==> src/rtl/wb_cmd_master_if.sv <==
// wb_cmd_master_if
//   Bundles the command, response and Wishbone signals of wb_cmd_master.
//   Signal names keep their block-level direction suffixes so waveforms
//   match the datasheet. The suffixes are as seen from the master.
//   master : view used by wb_cmd_master itself.
//   slave  : view used by whatever sits around it (command source, response
//            sink and Wishbone responder).
//   Ports:
//     req_*  command valid/ready channel (we, adr, dat, sel)
//     rsp_*  response valid/ready channel (dat, err)
//     wb_*   Wishbone classic initiator signals
interface wb_cmd_master_if #(
  parameter int dw = 32,
  parameter int aw = 8
);
  logic          req_valid_i;
  logic          req_ready_o;
  logic          req_we_i;
  logic [aw-1:0] req_adr_i;
  logic [dw-1:0] req_dat_i;
  logic [3:0]    req_sel_i;

  logic          rsp_valid_o;
  logic          rsp_ready_i;
  logic [dw-1:0] rsp_dat_o;
  logic          rsp_err_o;

  logic          wb_cyc_o;
  logic          wb_stb_o;
  logic          wb_we_o;
  logic [aw-1:0] wb_adr_o;
  logic [dw-1:0] wb_dat_o;
  logic [3:0]    wb_sel_o;
  logic [dw-1:0] wb_dat_i;
  logic          wb_ack_i;
  logic          wb_err_i;

  modport master (
    input  req_valid_i, req_we_i, req_adr_i, req_dat_i, req_sel_i,
    output req_ready_o,
    output rsp_valid_o, rsp_dat_o, rsp_err_o,
    input  rsp_ready_i,
    output wb_cyc_o, wb_stb_o, wb_we_o, wb_adr_o, wb_dat_o, wb_sel_o,
    input  wb_dat_i, wb_ack_i, wb_err_i
  );

  modport slave (
    output req_valid_i, req_we_i, req_adr_i, req_dat_i, req_sel_i,
    input  req_ready_o,
    input  rsp_valid_o, rsp_dat_o, rsp_err_o,
    output rsp_ready_i,
    input  wb_cyc_o, wb_stb_o, wb_we_o, wb_adr_o, wb_dat_o, wb_sel_o,
    output wb_dat_i, wb_ack_i, wb_err_i
  );
endinterface

==> src/rtl/wb_cmd_master.sv <==
// wb_cmd_master
//   Wishbone classic initiator. It takes one read or write command at a time
//   from a valid/ready channel, runs a single Wishbone bus cycle, and returns
//   the read data and status on a valid/ready response channel.
//   FSM: IDLE (accept) -> BUS (cyc/stb high) -> RESP (hold response).
//   Optional bus-cycle timeout is built when WB_CMD_MASTER_TIMEOUT_EN is
//   defined. The strobe then stays high for at most TIMEOUT cycles before the
//   cycle is aborted with an error response.
//   Ports:
//     wb_clk_i   clock
//     wb_rst_ni  asynchronous active-low reset
//     bus        wb_cmd_master_if.master (req_*, rsp_*, wb_* signals)
//     busy_o     high whenever the FSM is not in IDLE
//   Parameters: dw (32 only), aw (address width), TIMEOUT (>= 1).
module wb_cmd_master #(
  parameter int dw      = 32,
  parameter int aw      = 8,
  parameter int TIMEOUT = 255
) (
  input  logic            wb_clk_i,
  input  logic            wb_rst_ni,
  wb_cmd_master_if.master bus,
  output logic            busy_o
);

  typedef enum logic [1:0] {IDLE = 2'd0, BUS = 2'd1, RESP = 2'd2} state_e;

  typedef struct packed {
    logic          we;
    logic [aw-1:0] adr;
    logic [dw-1:0] dat;
    logic [3:0]    sel;
  } cmd_t;

  typedef struct packed {
    logic          err;
    logic [dw-1:0] dat;
  } rsp_t;

  state_e state_q, state_d;
  cmd_t   cmd_q, cmd_d;
  rsp_t   rsp_q, rsp_d;
  logic   abort;

  // A TIMEOUT below 1 is meaningless. Only the timeout build looks at it.
  if (TIMEOUT < 1) begin : g_timeout_illegal
  end

`ifdef WB_CMD_MASTER_TIMEOUT_EN
  localparam int            TW      = $clog2(TIMEOUT + 1);
  localparam logic [TW-1:0] TO_LAST = TW'(TIMEOUT - 1);

  logic [TW-1:0] cnt_q;

  // The counter is held at zero outside BUS, so it starts from zero on every
  // BUS entry. It counts BUS cycles that have no ack and no err.
  always_ff @(posedge wb_clk_i or negedge wb_rst_ni) begin
    if (!wb_rst_ni)                            cnt_q <= '0;
    else if (state_q != BUS)                   cnt_q <= '0;
    else if (!bus.wb_ack_i && !bus.wb_err_i)   cnt_q <= cnt_q + TW'(1);
  end

  // This is the last permitted strobe cycle. Ack/err still win in the FSM.
  assign abort = (cnt_q == TO_LAST);
`else
  assign abort = 1'b0;
`endif

  always_comb begin
    state_d = state_q;
    cmd_d   = cmd_q;
    rsp_d   = rsp_q;
    case (state_q)
      IDLE: begin
        if (bus.req_valid_i) begin
          cmd_d.we  = bus.req_we_i;
          cmd_d.adr = bus.req_adr_i;
          cmd_d.dat = bus.req_dat_i;
          cmd_d.sel = bus.req_sel_i;
          state_d   = BUS;
        end
      end
      BUS: begin
        // Priority is err, then ack, then timeout. Read data is returned
        // only for an acked read.
        if (bus.wb_err_i) begin
          rsp_d.err = 1'b1;
          rsp_d.dat = '0;
          state_d   = RESP;
        end else if (bus.wb_ack_i) begin
          rsp_d.err = 1'b0;
          rsp_d.dat = cmd_q.we ? '0 : bus.wb_dat_i;
          state_d   = RESP;
        end else if (abort) begin
          rsp_d.err = 1'b1;
          rsp_d.dat = '0;
          state_d   = RESP;
        end
      end
      RESP: begin
        if (bus.rsp_ready_i) state_d = IDLE;
      end
      default: state_d = IDLE;
    endcase
  end

  always_ff @(posedge wb_clk_i or negedge wb_rst_ni) begin
    if (!wb_rst_ni) begin
      state_q <= IDLE;
      cmd_q   <= '0;
      rsp_q   <= '0;
    end else begin
      state_q <= state_d;
      cmd_q   <= cmd_d;
      rsp_q   <= rsp_d;
    end
  end

  // cyc/stb are decoded from the state register. The async reset clears the
  // state, so cyc/stb drop at the moment reset is asserted.
  assign bus.wb_cyc_o    = (state_q == BUS);
  assign bus.wb_stb_o    = (state_q == BUS);
  // Address, data and control keep their last values between cycles.
  assign bus.wb_we_o     = cmd_q.we;
  assign bus.wb_adr_o    = cmd_q.adr;
  assign bus.wb_dat_o    = cmd_q.dat;
  assign bus.wb_sel_o    = cmd_q.sel;

  assign bus.req_ready_o = (state_q == IDLE);
  assign bus.rsp_valid_o = (state_q == RESP);
  assign bus.rsp_dat_o   = rsp_q.dat;
  assign bus.rsp_err_o   = rsp_q.err;
  assign busy_o          = (state_q != IDLE);

endmodule
==> src/flat_wrapper.sv <==
// flat-port wrapper written by rule: the top's interface ports become plain ports
module wb_cmd_master_flat 
#(
  parameter int dw      = 32,
  parameter int aw      = 8,
  parameter int TIMEOUT = 255
)
  (wb_clk_i, wb_rst_ni, busy_o, bus_req_valid_i, bus_req_we_i, bus_req_adr_i, bus_req_dat_i, bus_req_sel_i, bus_req_ready_o, bus_rsp_valid_o, bus_rsp_dat_o, bus_rsp_err_o, bus_rsp_ready_i, bus_wb_cyc_o, bus_wb_stb_o, bus_wb_we_o, bus_wb_adr_o, bus_wb_dat_o, bus_wb_sel_o, bus_wb_dat_i, bus_wb_ack_i, bus_wb_err_i);
  wb_cmd_master_if #(.dw(dw), .aw(aw)) bus_i ();
  input  logic wb_clk_i;
  input  logic wb_rst_ni;
  output logic busy_o;
  input wire logic [$bits(bus_i.req_valid_i)-1:0] bus_req_valid_i;
  input wire logic [$bits(bus_i.req_we_i)-1:0] bus_req_we_i;
  input wire logic [$bits(bus_i.req_adr_i)-1:0] bus_req_adr_i;
  input wire logic [$bits(bus_i.req_dat_i)-1:0] bus_req_dat_i;
  input wire logic [$bits(bus_i.req_sel_i)-1:0] bus_req_sel_i;
  output wire logic [$bits(bus_i.req_ready_o)-1:0] bus_req_ready_o;
  output wire logic [$bits(bus_i.rsp_valid_o)-1:0] bus_rsp_valid_o;
  output wire logic [$bits(bus_i.rsp_dat_o)-1:0] bus_rsp_dat_o;
  output wire logic [$bits(bus_i.rsp_err_o)-1:0] bus_rsp_err_o;
  input wire logic [$bits(bus_i.rsp_ready_i)-1:0] bus_rsp_ready_i;
  output wire logic [$bits(bus_i.wb_cyc_o)-1:0] bus_wb_cyc_o;
  output wire logic [$bits(bus_i.wb_stb_o)-1:0] bus_wb_stb_o;
  output wire logic [$bits(bus_i.wb_we_o)-1:0] bus_wb_we_o;
  output wire logic [$bits(bus_i.wb_adr_o)-1:0] bus_wb_adr_o;
  output wire logic [$bits(bus_i.wb_dat_o)-1:0] bus_wb_dat_o;
  output wire logic [$bits(bus_i.wb_sel_o)-1:0] bus_wb_sel_o;
  input wire logic [$bits(bus_i.wb_dat_i)-1:0] bus_wb_dat_i;
  input wire logic [$bits(bus_i.wb_ack_i)-1:0] bus_wb_ack_i;
  input wire logic [$bits(bus_i.wb_err_i)-1:0] bus_wb_err_i;
  assign bus_i.req_valid_i = bus_req_valid_i;
  assign bus_i.req_we_i = bus_req_we_i;
  assign bus_i.req_adr_i = bus_req_adr_i;
  assign bus_i.req_dat_i = bus_req_dat_i;
  assign bus_i.req_sel_i = bus_req_sel_i;
  assign bus_req_ready_o = bus_i.req_ready_o;
  assign bus_rsp_valid_o = bus_i.rsp_valid_o;
  assign bus_rsp_dat_o = bus_i.rsp_dat_o;
  assign bus_rsp_err_o = bus_i.rsp_err_o;
  assign bus_i.rsp_ready_i = bus_rsp_ready_i;
  assign bus_wb_cyc_o = bus_i.wb_cyc_o;
  assign bus_wb_stb_o = bus_i.wb_stb_o;
  assign bus_wb_we_o = bus_i.wb_we_o;
  assign bus_wb_adr_o = bus_i.wb_adr_o;
  assign bus_wb_dat_o = bus_i.wb_dat_o;
  assign bus_wb_sel_o = bus_i.wb_sel_o;
  assign bus_i.wb_dat_i = bus_wb_dat_i;
  assign bus_i.wb_ack_i = bus_wb_ack_i;
  assign bus_i.wb_err_i = bus_wb_err_i;
  wb_cmd_master #(.dw(dw), .aw(aw), .TIMEOUT(TIMEOUT)) u_core (.wb_clk_i(wb_clk_i), .wb_rst_ni(wb_rst_ni), .bus(bus_i), .busy_o(busy_o));
endmodule
==> config.mk <==
export PLATFORM = ihp-sg13g2
export DESIGN_NAME = wb_cmd_master_flat
export DESIGN_NICKNAME = d
export VERILOG_FILES = /design/src/rtl/wb_cmd_master_if.sv /design/src/rtl/wb_cmd_master.sv /design/src/flat_wrapper.sv
export SDC_FILE = /design/constraint.sdc
export NUM_CORES = 1
export LEC_CHECK = 0
export ABC_AREA = 1
export BUFFER_PORTS_ARGS = -buffer_cell sg13g2_buf_2
export CORE_MARGIN = 30
export CORE_UTILIZATION = 54
export DETAILED_ROUTE_END_ITERATION = 10
export PLACE_DENSITY = 0.88
export SYNTH_ARGS = -nofsm -noshare
export SYNTH_HDL_FRONTEND = slang
export SYNTH_SLANG_ARGS = --single-unit
==> constraint.sdc <==
create_clock -name wb_clk_i -period 1.45 [get_ports wb_clk_i]
set_input_delay 0.29 -clock wb_clk_i [delete_from_list [all_inputs] [get_ports wb_clk_i]]
set_output_delay 0.29 -clock wb_clk_i [all_outputs]
set_load 0.005 [all_outputs]
# Yosys cells after proc, flatten, opt, wreduce, memory -nomap -nowiden

Index checks and enable logic that the tools add are counted.

Register bits after elaboration: 80
Bits of input ports: 83
Logic and storage cells: 26

Equality and inequality tests: 5
Mux-type cells: 8
Reduce and logical (&&, ||, !) cells: 6

Operators with widths:

| operator             | number |
|---|---|
| $mux W33             | 2 |
| $mux W32             | 1 |
| $mux W2              | 4 |
| $pmux W2 S3          | 1 |
| $reduce_and A2 Y1    | 2 |
| $reduce_bool A2 Y1   | 2 |
| $ne A3 B1 Y1 const B | 1 |
| $reduce_and A3 Y1    | 1 |
| $eq A2 B1 Y1 const B | 1 |
| $eq A2 B2 Y1 const B | 1 |
| $logic_not A2 Y1     | 1 |
| $ne A2 B1 Y1 const B | 1 |
| $ne A2 B2 Y1 const B | 1 |

# Depth between registers and ports, before layout

Gate-level depths: netlist of run 1.

Depth in word-level cells: 3
Gate-level depth with buffers: 7

# Worst setup path before layout of run 1

No wires, ideal clock.

Kind: input port to flip-flop
Start point: input port bus_wb_err_i
End point: register u_core.rsp_q (netlist bit u_core.bus.rsp_dat_o[0])
Setup time: 116 ps
Arrival: 730 ps
Slack: 605 ps
Stages on the path: 5
Cell sequence: buf_8 buf_1 nor3_1 nand2_2 nand2_2

Cells in the longest elaborated chain, start to end: 2
Elaborated cells between the ends (all ways): 3
Classes of those cells: mux: 1; reduce/logical: 2

Ends and longest elaborated chain:

| what                                | RTL line             | RTL |
|---|---|---|
| start: declaration                  | flat_wrapper.sv:31   | `input wire logic [$bits(bus_i.wb_err_i)-1:0] bus_wb_err_i;` |
| $reduce_bool A2 Y1 (no source line) | -                    |  |
| $reduce_and A2 Y1 (no source line)  | -                    |  |
| end signal: assignment              | wb_cmd_master.sv:115 | `rsp_q <= rsp_d;` |
| end: declaration                    | wb_cmd_master.sv:42  | `rsp_t rsp_q, rsp_d;` |

Several ways; a longest one is shown, not always the timed one.
A chain may end at the register's enable or synchronous reset.

# Worst setup path in the final report of run 1

Start point: register u_core.cmd_q (netlist bit u_core.bus.wb_we_o)
End point: output port bus_wb_we_o

RTL lines:

| what                     | RTL line             | RTL |
|---|---|---|
| start: declaration       | wb_cmd_master.sv:41  | `cmd_t cmd_q, cmd_d;` |
| start signal: assignment | wb_cmd_master.sv:114 | `cmd_q <= cmd_d;` |
| end: declaration         | flat_wrapper.sv:25   | `output wire logic [$bits(bus_i.wb_we_o)-1:0] bus_wb_we_o;` |

No word-level cell between the ends.

==> results of run 1 <==
## cell families after synthesis
family / Yosys count / synth area share (%)
AOI/OAI and AO/OA: 1 / 0.1298
buffers and inverters: 61 / 9.346
DFF: 80 / 56.07
and+or+nand+nor: 276 / 34.45
## state kept, by name, indices dropped and copies added (netlist names)
name and count:
u_core.bus.rsp_dat_o 32, u_core.bus.rsp_err_o 1, u_core.bus.wb_adr_o 8, u_core.bus.wb_dat_o 32
u_core.bus.wb_sel_o 4, u_core.bus.wb_we_o 1, u_core.state_q 2
## worst max-delay path: cells and delay by family, from the launching register on
family / cells / cell delay [ns]
buffers and inverters: 2 / 0.26
flip-flops: 1 / 0.26
## cell usage after synthesis
master,n
o21ai_1,1
nor3_1,32
inv_4,1
dfrbpq_1,80
buf_4,1
buf_1,7
nand2b_1,1
buf_8,16
nand2_2,91
nand2_1,147
inv_1,34
inv_2,2
nor2_1,1
nor2_2,4
## through the flow
stage	power, mW	utilization [%]	setup WS (ns)
6_report	8.590	68.60	0.3286
5_1_grt	9.035	68.60	0.2423
4_1_cts	8.673	68.60	0.2955
3_5_place_dp	7.292	65.55	0.3062
3_3_place_gp	7.171	65.55	0.3453
2_1_floorplan	6.091	-	0.6046
## power by group
group          internal, mW  switching [mW]
clock network         0.829           0.534
registers              4.42           0.401
logic                  1.12            1.29
## final timing paths
kind / startpoint / cells past startpoint / slack [ns] / to
min in group asynchronous: wb_rst_ni / 2 / 0.33 / u_core.bus.wb_dat_o[1]$_DFFE_PN0P_
worst max-delay path: u_core.bus.wb_we_o$_DFFE_PN0P_ / 2 / 0.33 / bus_wb_we_o
worst max register to register: u_core.state_q[0]$_DFFE_PN0P_ / 7 / 0.36 / u_core.bus.wb_dat_o[16]$_DFFE_PN0P_
worst min-delay path: bus_req_dat_i[24] / 3 / 0.13 / u_core.bus.wb_dat_o[24]$_DFFE_PN0P_
max in group asynchronous: wb_rst_ni / 3 / 0.77 / u_core.bus.wb_dat_o[31]$_DFFE_PN0P_
worst min register to register: u_core.bus.rsp_dat_o[4]$_DFFE_PN0P_ / 2 / 0.28 / u_core.bus.rsp_dat_o[4]$_DFFE_PN0P_
## layer usage
metal | GRT usage (%) | up-vias | wire [um]
Metal2 | 20.26 | 1437 | 10040
Metal3 | 10.59 | 39 | 6708
Metal1 | - | 1727 | -
Metal4 | 0.1020 | 2 | 216
Metal5 | 0 | - | 1
## area by class of cell
type                            count  share of cell area [%]
Clock buffer                       17                   4.447
Sequential cell                    80                   44.47
Inverter                           37                   2.388
Timing Repair Buffer              212                   21.27
Multi-Input combinational cell    277                   27.42
## cell usage in the layout, fill, tap and decap left out, types with 2 or more instances in the layout
| master | synthesis | routed |
|---|---|---|
| nand2_1 | 147 | 147 |
| inv_2 | 2 | 2 |
| nor3_1 | 32 | 32 |
| buf_8 | 16 | 17 |
| buf_1 | 7 | 38 |
| inv_1 | 34 | 34 |
| nor2_2 | 4 | 4 |
| nand2_2 | 91 | 91 |
| dfrbpq_1 | 80 | 80 |
| buf_4 | 1 | 2 |
| buf_2 | 0 | 172 |
==> summary.json, run 1 <==
{
  "diodes": 0,
  "timing_worst_setup_path_type": "reg2out",
  "fin_skew_ns": 0.003289,
  "synth_nets": 501,
  "min-delay-path-class": "in2reg",
  "wire_per_inst_um": 27.24,
  "crit_required_ns": 1.16,
  "synth_largest_type_area_fraction_pct": 56.07,
  "fin_setup_tns_ns": 0,
  "n_tap_cell": 0,
  "worst_setup_hold_path_clk_slew_ns": 0.03,
  "postSynthAreaPerCell_um2": 16.72,
  "multi_input_comb_area_um2": 2417,
  "postCtsHoldBufs": 0,
  "clock-root-buffer": "buf_4",
  "grt_util_all_layers_pct": 7.458,
  "cts.repair_timing.setup_buffer_count": 0,
  "grt_setup_unrepaired": "no",
  "crit_path_max_fanout": 6,
  "nets_finish": 708,
  "grt_pass1_wl_mm": 24.99,
  "vdd_drop_max_v": 0.01690,
  "mappedNetlistArea_um2": 6989,
  "synth_sequential_area_ratio_pct": 56.07,
  "post_cts_resized": 0,
  "least_margin_pin_slew_ns": 0.2447,
  "totalWireLength_mm": 16.97,
  "cts_tree": "built",
  "chipWidth_um": 173.8,
  "die-area_um2": 30190,
  "hold_viol_final": 0,
  "clockBufferDepth": 2,
  "max_stage_delay_ns": 0.26,
  "first_global_vias": 3371,
  "worst_hold_slack_ns": 0.1257,
  "synth_top_area_cell": "dfrbpq_1",
  "start_kind": "flip-flop",
  "grt.overflow.total": 0,
  "share_of_final_layout_standard_cells_stronger_than_drive_strength_1_pct": 46.39,
  "drt_drc_violations_left": 0,
  "postRouteAntennaNets": 0,
  "worst-endpoint-arrival_ns": 0.83,
  "cell_count_after_placement": 606,
  "postSynthCellCount": 418,
  "relSlewSlack_pct": 90.24,
  "initial_antenna_violation_count": 0,
  "count_of_fill_cells_added_during_filler_insertion": 644,
  "sequential_cell_area_um2": 3919,
  "fp.dieH_um": 173.8,
  "cts.sink_count": 80,
  "power.density_cell_area_nw_per_um2": 974.7,
  "setup_violations": 0,
  "post_route_standard_cell_area_excluding_fillers_um2": 8813,
  "cp-end-kind": "primary output",
  "htreeDepth": 4,
  "fmax_mhz": 891.7,
  "gp_routability_congestion": 0.5776,
  "top_level_ports": 166,
  "fp-row-count": 30,
  "ys_ff_latch": 80,
  "critPathSlowestCell": "dfrbpq_1",
  "design.core.area_um2": 12850,
  "first_iter_violations": 181,
  "initial_utilization_pct": 54.41,
  "status": "finished with violations",
  "violations": "fanout limit",
  "pin_count_of_the_biggest_net_entering_global_routing": 17,
  "synthesis.yosys.warnings": 1,
  "tritoncts.num_buffers": 17,
  "placedInstanceArea_um2": 8421,
  "drtPass1Iterations": 4,
  "non_filler_cells_in_the_finished_layout": 623,
  "finalCriticalPeriod_ns": 1.121,
  "detailed_place_hpwl_mm": 14.44,
  "place.port_buffers": 165,
  "pins_over_their_fanout_limit": 1,
  "vias_per_cell": 5.144,
  "post_synth_num_cell_types": 14,
  "via_count": 3205,
  "worstSkewPairLatency_ns": 0.32,
  "slew_viol_final": 0,
  "timing.critical_path.cells": "buf_1 > buf_2",
  "post-route-period-util_pct": 77.34,
  "layout-area-overhead-vs-synth_pct": 26.09,
  "max_cap_viol_count": 0,
  "synth_top_cells_by_area": "dfrbpq_1 (56%), nand2_1 (15%), nand2_2 (14%), buf_8 (5.4%), nor3_1 (4.2%)",
  "cellLeakagePower_nw": 309.4
}
Power figures use the tool's default switching activity.
==> run 2: changes to the inputs <==
ABC_AREA = 0   (was 1)
CORE_UTILIZATION = 48   (was 54)
PLACE_DENSITY = 0.81   (was 0.88)
clock period = 1.1 ns   (was 1.45 ns; I/O delays follow)
==> summary.json, run 2 <==
{
  "status": "finished with violations",
  "violations": "fanout limit",
  "vias_per_cell": 5.279,
  "post_synth_num_cell_types": 19,
  "cts_tree": "built",
  "setup_violations": 0,
  "layout-area-overhead-vs-synth_pct": 30.60,
  "grt_util_all_layers_pct": 6.478,
  "synthesis.yosys.warnings": 1,
  "post-route-period-util_pct": 94.27,
  "clockBufferDepth": 2,
  "ys_ff_latch": 80,
  "synth_sequential_area_ratio_pct": 63.55,
  "pins_over_their_fanout_limit": 1,
  "worst-endpoint-arrival_ns": 0.82,
  "postCtsHoldBufs": 0,
  "post-route-worst-setup-slack_ns": 0.06300,
  "drtPass1Iterations": 4,
  "worstReg2RegStart": "u_core.state_q[1]$_DFFE_PN0P_",
  "layout.cells.most_common": "buf_2",
  "relSlewSlack_pct": 91.23,
  "clock-root-buffer": "buf_4",
  "least_margin_pin_slew_ns": 0.2200,
  "critPathSlowestCell": "dfrbpq_1",
  "layout.cells.most_common_list": "buf_2 (175), dfrbpq_1 (80), mux2_1 (72)",
  "post_cts_resized": 1,
  "top_level_ports": 166,
  "netlist_top_cells_count": "dfrbpq_1 (80), mux2_1 (72), and2_1 (32), buf_16 (7), mux2_2 (5)",
  "pin_count_of_the_biggest_net_entering_global_routing": 17,
  "finalCriticalPeriod_ns": 1.037,
  "placedInstanceArea_um2": 7655,
  "gp_routability_congestion": 0.5903,
  "first_iter_violations": 81,
  "vdd_drop_max_v": 0.01717,
  "postSynthAreaPerCell_um2": 28.29,
  "grt.overflow.total": 0,
  "crit_required_ns": 0.88,
  "drt_drc_violations_left": 0,
  "fin_skew_ns": 0.002896,
  "diodes": 0,
  "worst_hold_slack_ns": 0.08623,
  "regToRegSetupSlack_ns": 0.07,
  "non_filler_cells_in_the_finished_layout": 423,
  "place_worst_setup_slack_ns": 0.07258,
  "max_stage_delay_ns": 0.20,
  "postSynthCellCount": 218,
  "cell_count_after_placement": 406,
  "place.port_buffers": 165,
  "synth_nets": 301,
  "cts.sink_count": 80,
  "critPathLaunch": "u_core.state_q[0]$_DFFE_PN0P_",
  "synth_top_cells_by_area": "dfrbpq_1 (64%), mux2_1 (21%), buf_16 (5.1%), and2_1 (4.7%), mux2_2 (1.6%)",
  "first_global_vias": 2606,
  "postRouteAntennaNets": 0,
  "max_cap_viol_count": 0,
  "worstSkewPairLatency_ns": 0.32,
  "via_count": 2233,
  "grt_setup_unrepaired": "no",
  "timing.rr.end": "u_core.bus.wb_adr_o[0]$_DFFE_PN0P_",
  "chipWidth_um": 173.4,
  "timing_worst_setup_path_type": "reg2out",
  "die-area_um2": 30050,
  "timing.critical_path.cells": "nor2b_2 > buf_2 > buf_2",
  "mappedNetlistArea_um2": 6167,
  "share_of_final_layout_standard_cells_stronger_than_drive_strength_1_pct": 50.59,
  "detailed_place_hpwl_mm": 12.55,
  "synth_largest_type_area_fraction_pct": 63.55,
  "hold_viol_final": 0,
  "worst_setup_path_endpoint": "bus_wb_cyc_o",
  "initial_antenna_violation_count": 0,
  "totalWireLength_mm": 14.50,
  "min-delay-path-class": "in2reg",
  "worst_setup_hold_path_clk_slew_ns": 0.03,
  "tritoncts.num_buffers": 17,
  "htreeDepth": 4,
  "nets_finish": 508,
  "design.core.area_um2": 12370,
  "rr_worst_depth": 6,
  "cts.repair_timing.setup_buffer_count": 0,
  "start_kind": "flip-flop",
  "power.density_cell_area_nw_per_um2": 1404,
  "grt_pass1_wl_mm": 20.67,
  "cp-end-kind": "primary output",
  "crit_path_max_fanout": 4,
  "n_tap_cell": 0,
  "post_route_standard_cell_area_excluding_fillers_um2": 8054,
  "slew_viol_final": 0,
  "cellLeakagePower_nw": 333.3,
  "initial_utilization_pct": 49.88,
  "fp-row-count": 29,
  "ys_dominant_reg_cell": "dfrbpq_1",
  "synth.most_common_cell": "dfrbpq_1",
  "fp.dieH_um": 173.4,
  "critPathMostFrequentCell": "buf_2",
  "fmax_mhz": 964.3,
  "fin_setup_tns_ns": 0,
  "synth_top_area_cell": "dfrbpq_1",
  "wire_per_inst_um": 34.28
}
[run 2: cell families (layout without fill, tap and decap cells)]
family	after synthesis	in the layout	synth area share, %
muxes	77	77	22.80
buffers and inverters	15	220	6.649
and+or+nand+nor	44	44	6.678
DFF	80	80	63.55
AOI/OAI and AO/OA	2	2	0.3230
[run 2: layout make-up]
class                      instances  area, um2
fill                             592       4311
sequential                        80       3919
multi-input combinational        123       1842
clock buffer                      17      391.9
timing repair buffer             201       1885
inverter                           2      16.33
[run 2: worst min path at each step]
stage	from	end	cells after the start
2_1_floorplan	u_core.state_q[1]$_DFFE_PN0P_	u_core.state_q[0]$_DFFE_PN0P_	1
3_3_place_gp	u_core.state_q[1]$_DFFE_PN0P_	u_core.state_q[0]$_DFFE_PN0P_	1
3_5_place_dp	u_core.state_q[1]$_DFFE_PN0P_	u_core.state_q[0]$_DFFE_PN0P_	1
4_1_cts	bus_req_dat_i[8]	u_core.bus.wb_dat_o[8]$_DFFE_PN0P_	2
5_1_grt	bus_req_dat_i[20]	u_core.bus.wb_dat_o[20]$_DFFE_PN0P_	2
6_report	bus_req_dat_i[9]	u_core.bus.wb_dat_o[9]$_DFFE_PN0P_	2
[run 2: per-stage QoR]
stage | utilization, % | power [mW]
floorplan | - | 8.153
global placement | 61.91 | 9.580
detailed placement | 61.91 | 9.669
CTS | 65.11 | 11.48
global route | 65.14 | 11.87
finish | 65.14 | 11.31
[run 2: report_power, final]
group          internal (mW)  switching, mW
sequential              5.87          0.475
combinational           2.04           1.15
clock                   1.09          0.687
total                   9.00           2.32
[run 2: worst max-delay path: cells and delay by family, from the launching register on]
kind	cells	cell delay, ns
flip-flops	1	0.20
buffers and inverters	2	0.17
AND/OR/NAND/NOR	1	0.12
[run 2: routing by layer]
metal   routed length (um)  GRT usage (%)  vias to the layer above
Metal1                   -              -                     1222
Metal3                7158          11.60                       16
Metal5                   0              0                        -
Metal4                 117              0                        0
Metal2                7223          14.59                      995
==> run 3: changes to the inputs <==
CORE_MARGIN = 20   (was 30)
==> summary.json, run 3 (synthesis results as in run 2) <==
{
  "worst-endpoint-arrival_ns": 0.81,
  "max_stage_delay_ns": 0.21,
  "vias_per_cell": 5.201,
  "power_frac_seq_pct": 56.5,
  "n_tap_cell": 0,
  "cts_tree": "built",
  "worstSkewPairLatency_ns": 0.33,
  "chipWidth_um": 153.4,
  "nets_finish": 502,
  "grt.overflow.total": 0,
  "layout.cells.most_common_list": "buf_2 (174), dfrbpq_1 (79), mux2_1 (72)",
  "placedInstanceArea_um2": 7630,
  "cp-end-kind": "primary output",
  "timing_worst_setup_path_type": "reg2out",
  "count_of_fill_cells_added_during_filler_insertion": 580,
  "fp.dieH_um": 153.4,
  "cts.sink_count": 80,
  "via_count": 2169,
  "worst_hold_path_cells": 2,
  "grt_util_all_layers_pct": 7.723,
  "drt_drc_violations_left": 0,
  "pins_over_their_fanout_limit": 1,
  "pin_count_of_the_biggest_net_entering_global_routing": 17,
  "design.core.area_um2": 12370,
  "gp_routability_congestion": 0.5870,
  "net_switching_power_mw": 2.275,
  "first_iter_violations": 76,
  "finalCriticalPeriod_ns": 1.034,
  "die-area_um2": 23520,
  "initial_antenna_violation_count": 0,
  "post_route_standard_cell_area_excluding_fillers_um2": 8032,
  "place.port_buffers": 165,
  "cts.repair_timing.setup_buffer_count": 0,
  "timing.critical_path.cells": "or2_2 > inv_4 > buf_2",
  "fp-row-count": 29,
  "detailed_place_hpwl_mm": 11.10,
  "p_int_mw": 8.993,
  "cellLeakagePower_nw": 340.5,
  "proportion_of_total_power_due_to_net_switching_pct": 20.19,
  "top_level_ports": 166,
  "clock-root-buffer": "buf_4",
  "diodes": 0,
  "layout.cells.most_common": "buf_2",
  "place_worst_setup_slack_ns": 0.03701,
  "relSlewSlack_pct": 91.53,
  "least_margin_pin_slew_ns": 0.2123,
  "power.density_cell_area_nw_per_um2": 1403,
  "finalPower_mw": 11.27,
  "slew_viol_final": 0,
  "violations": "fanout limit",
  "htreeDepth": 4,
  "min-delay-path-class": "in2reg",
  "regToRegSetupSlack_ns": 0.08,
  "worst_setup_hold_path_clk_slew_ns": 0.03,
  "fin_setup_tns_ns": 0,
  "highest-signal-layer": "Metal4",
  "grt_setup_unrepaired": "no",
  "rr_worst_depth": 5,
  "postRouteAntennaNets": 0,
  "start_kind": "flip-flop",
  "metal3_wire_length_mm": 5.626,
  "layout-area-overhead-vs-synth_pct": 30.24,
  "crit_required_ns": 0.88,
  "clockBufferDepth": 2,
  "fmax_mhz": 967.5,
  "drtPass1Iterations": 4,
  "initial_utilization_pct": 49.88,
  "power_frac_comb_pct": 27.7,
  "first_global_vias": 2479,
  "post-route-period-util_pct": 93.96,
  "hold_viol_final": 0,
  "part_of_the_total_power_dissipated_in_the_clock_network_pct": 15.8,
  "post-route-worst-setup-slack_ns": 0.06645,
  "totalWireLength_mm": 13.24,
  "grt_pass1_wl_mm": 19.40,
  "fin_skew_ns": 0.002443,
  "wl_metal2_mm": 7.551,
  "status": "finished with violations",
  "wire_per_inst_um": 31.74,
  "critPathSlowestCell": "dfrbpq_1",
  "share_of_final_layout_standard_cells_stronger_than_drive_strength_1_pct": 50.84,
  "tritoncts.num_buffers": 17,
  "setup_violations": 0,
  "detailroute.wirelength.metal4_um": 59,
  "crit_path_max_fanout": 5,
  "max_cap_viol_count": 0,
  "vdd_drop_max_v": 0.01286
}
-- run 3: cell types whose count changed in the layout (fill, tap and decap cells not counted) --
cell      before  now
buf_4          7    1
buf_8         20   24
buf_1         16   13
buf_2        175  174
dfrbpq_1      80   79
dfrbpq_2       0    1
-- run 3: timing repair --
| action | CTS | global route |
|---|---|---|
| endpoints found under the setup margin | 0 | 21 |
| hold buffers | 0 | 0 |
| resized for setup | 0 | 5 |
| endpoints found under the hold margin | 0 | 0 |
-- run 3: metrics by stage --
step	util, %	cells	hold WS, ns
2_1_floorplan	-	218	0.2727
3_3_place_gp	61.70	400	0.2890
3_5_place_dp	61.70	400	0.2950
4_1_cts	64.87	417	0.06553
5_1_grt	64.96	417	0.04679
6_report	64.96	417	0.08057
-- run 3: power by group through the flow --
| stage | Clock (mW) | Sequential, mW | Combinational [mW] |
|---|---|---|---|
| 3_3_place_gp | 0 | 6.38 | 3.10 |
| 6_report | 1.78 | 6.37 | 3.12 |
| 2_1_floorplan | 0 | 6.32 | 1.84 |
| 4_1_cts | 1.82 | 6.39 | 3.18 |
| 3_5_place_dp | 0 | 6.41 | 3.18 |
| 5_1_grt | 1.92 | 6.50 | 3.36 |
-- run 3: worst paths after layout --
| check | from | endpoint |
|---|---|---|
| setup / recovery | u_core.state_q[1]$_DFFE_PN0P_ | bus_req_ready_o |
| hold / removal | bus_req_dat_i[3] | u_core.bus.wb_dat_o[3]$_DFFE_PN0P_ |
| setup reg to reg | u_core.state_q[0]$_DFFE_PN0P_ | u_core.bus.rsp_dat_o[8]$_DFFE_PN0P_ |
| hold reg to reg | u_core.bus.rsp_err_o$_DFFE_PN0P_ | u_core.bus.rsp_err_o$_DFFE_PN0P_ |
| max in group asynchronous | wb_rst_ni | u_core.bus.rsp_dat_o[6]$_DFFE_PN0P_ |
| min in group asynchronous | wb_rst_ni | u_core.bus.wb_dat_o[13]$_DFFE_PN0P_ |
-- run 3: critical path, delay by kind of cell (launching register included) --
family	cells	cell delay, ns
AND/OR/NAND/NOR	1	0.17
buffers and inverters	2	0.11
flip-flops	1	0.21
-- run 3: area by class of cell --
| type | count | area, um2 | area share, % |
|---|---|---|---|
| Clock buffer | 17 | 391.9 | 4.879 |
| Multi-Input combinational cell | 123 | 1842 | 22.93 |
| Timing Repair Buffer | 195 | 1862 | 23.18 |
| Sequential cell | 80 | 3921 | 48.81 |
| Inverter | 2 | 16.33 | 0.2033 |
-- run 3: layer usage --
metal | vias up | GRT usage, %
Metal1 | 1207 | -
Metal2 | 953 | 20.27
Metal3 | 9 | 11.66
Metal4 | 0 | 0
Metal5 | - | 0
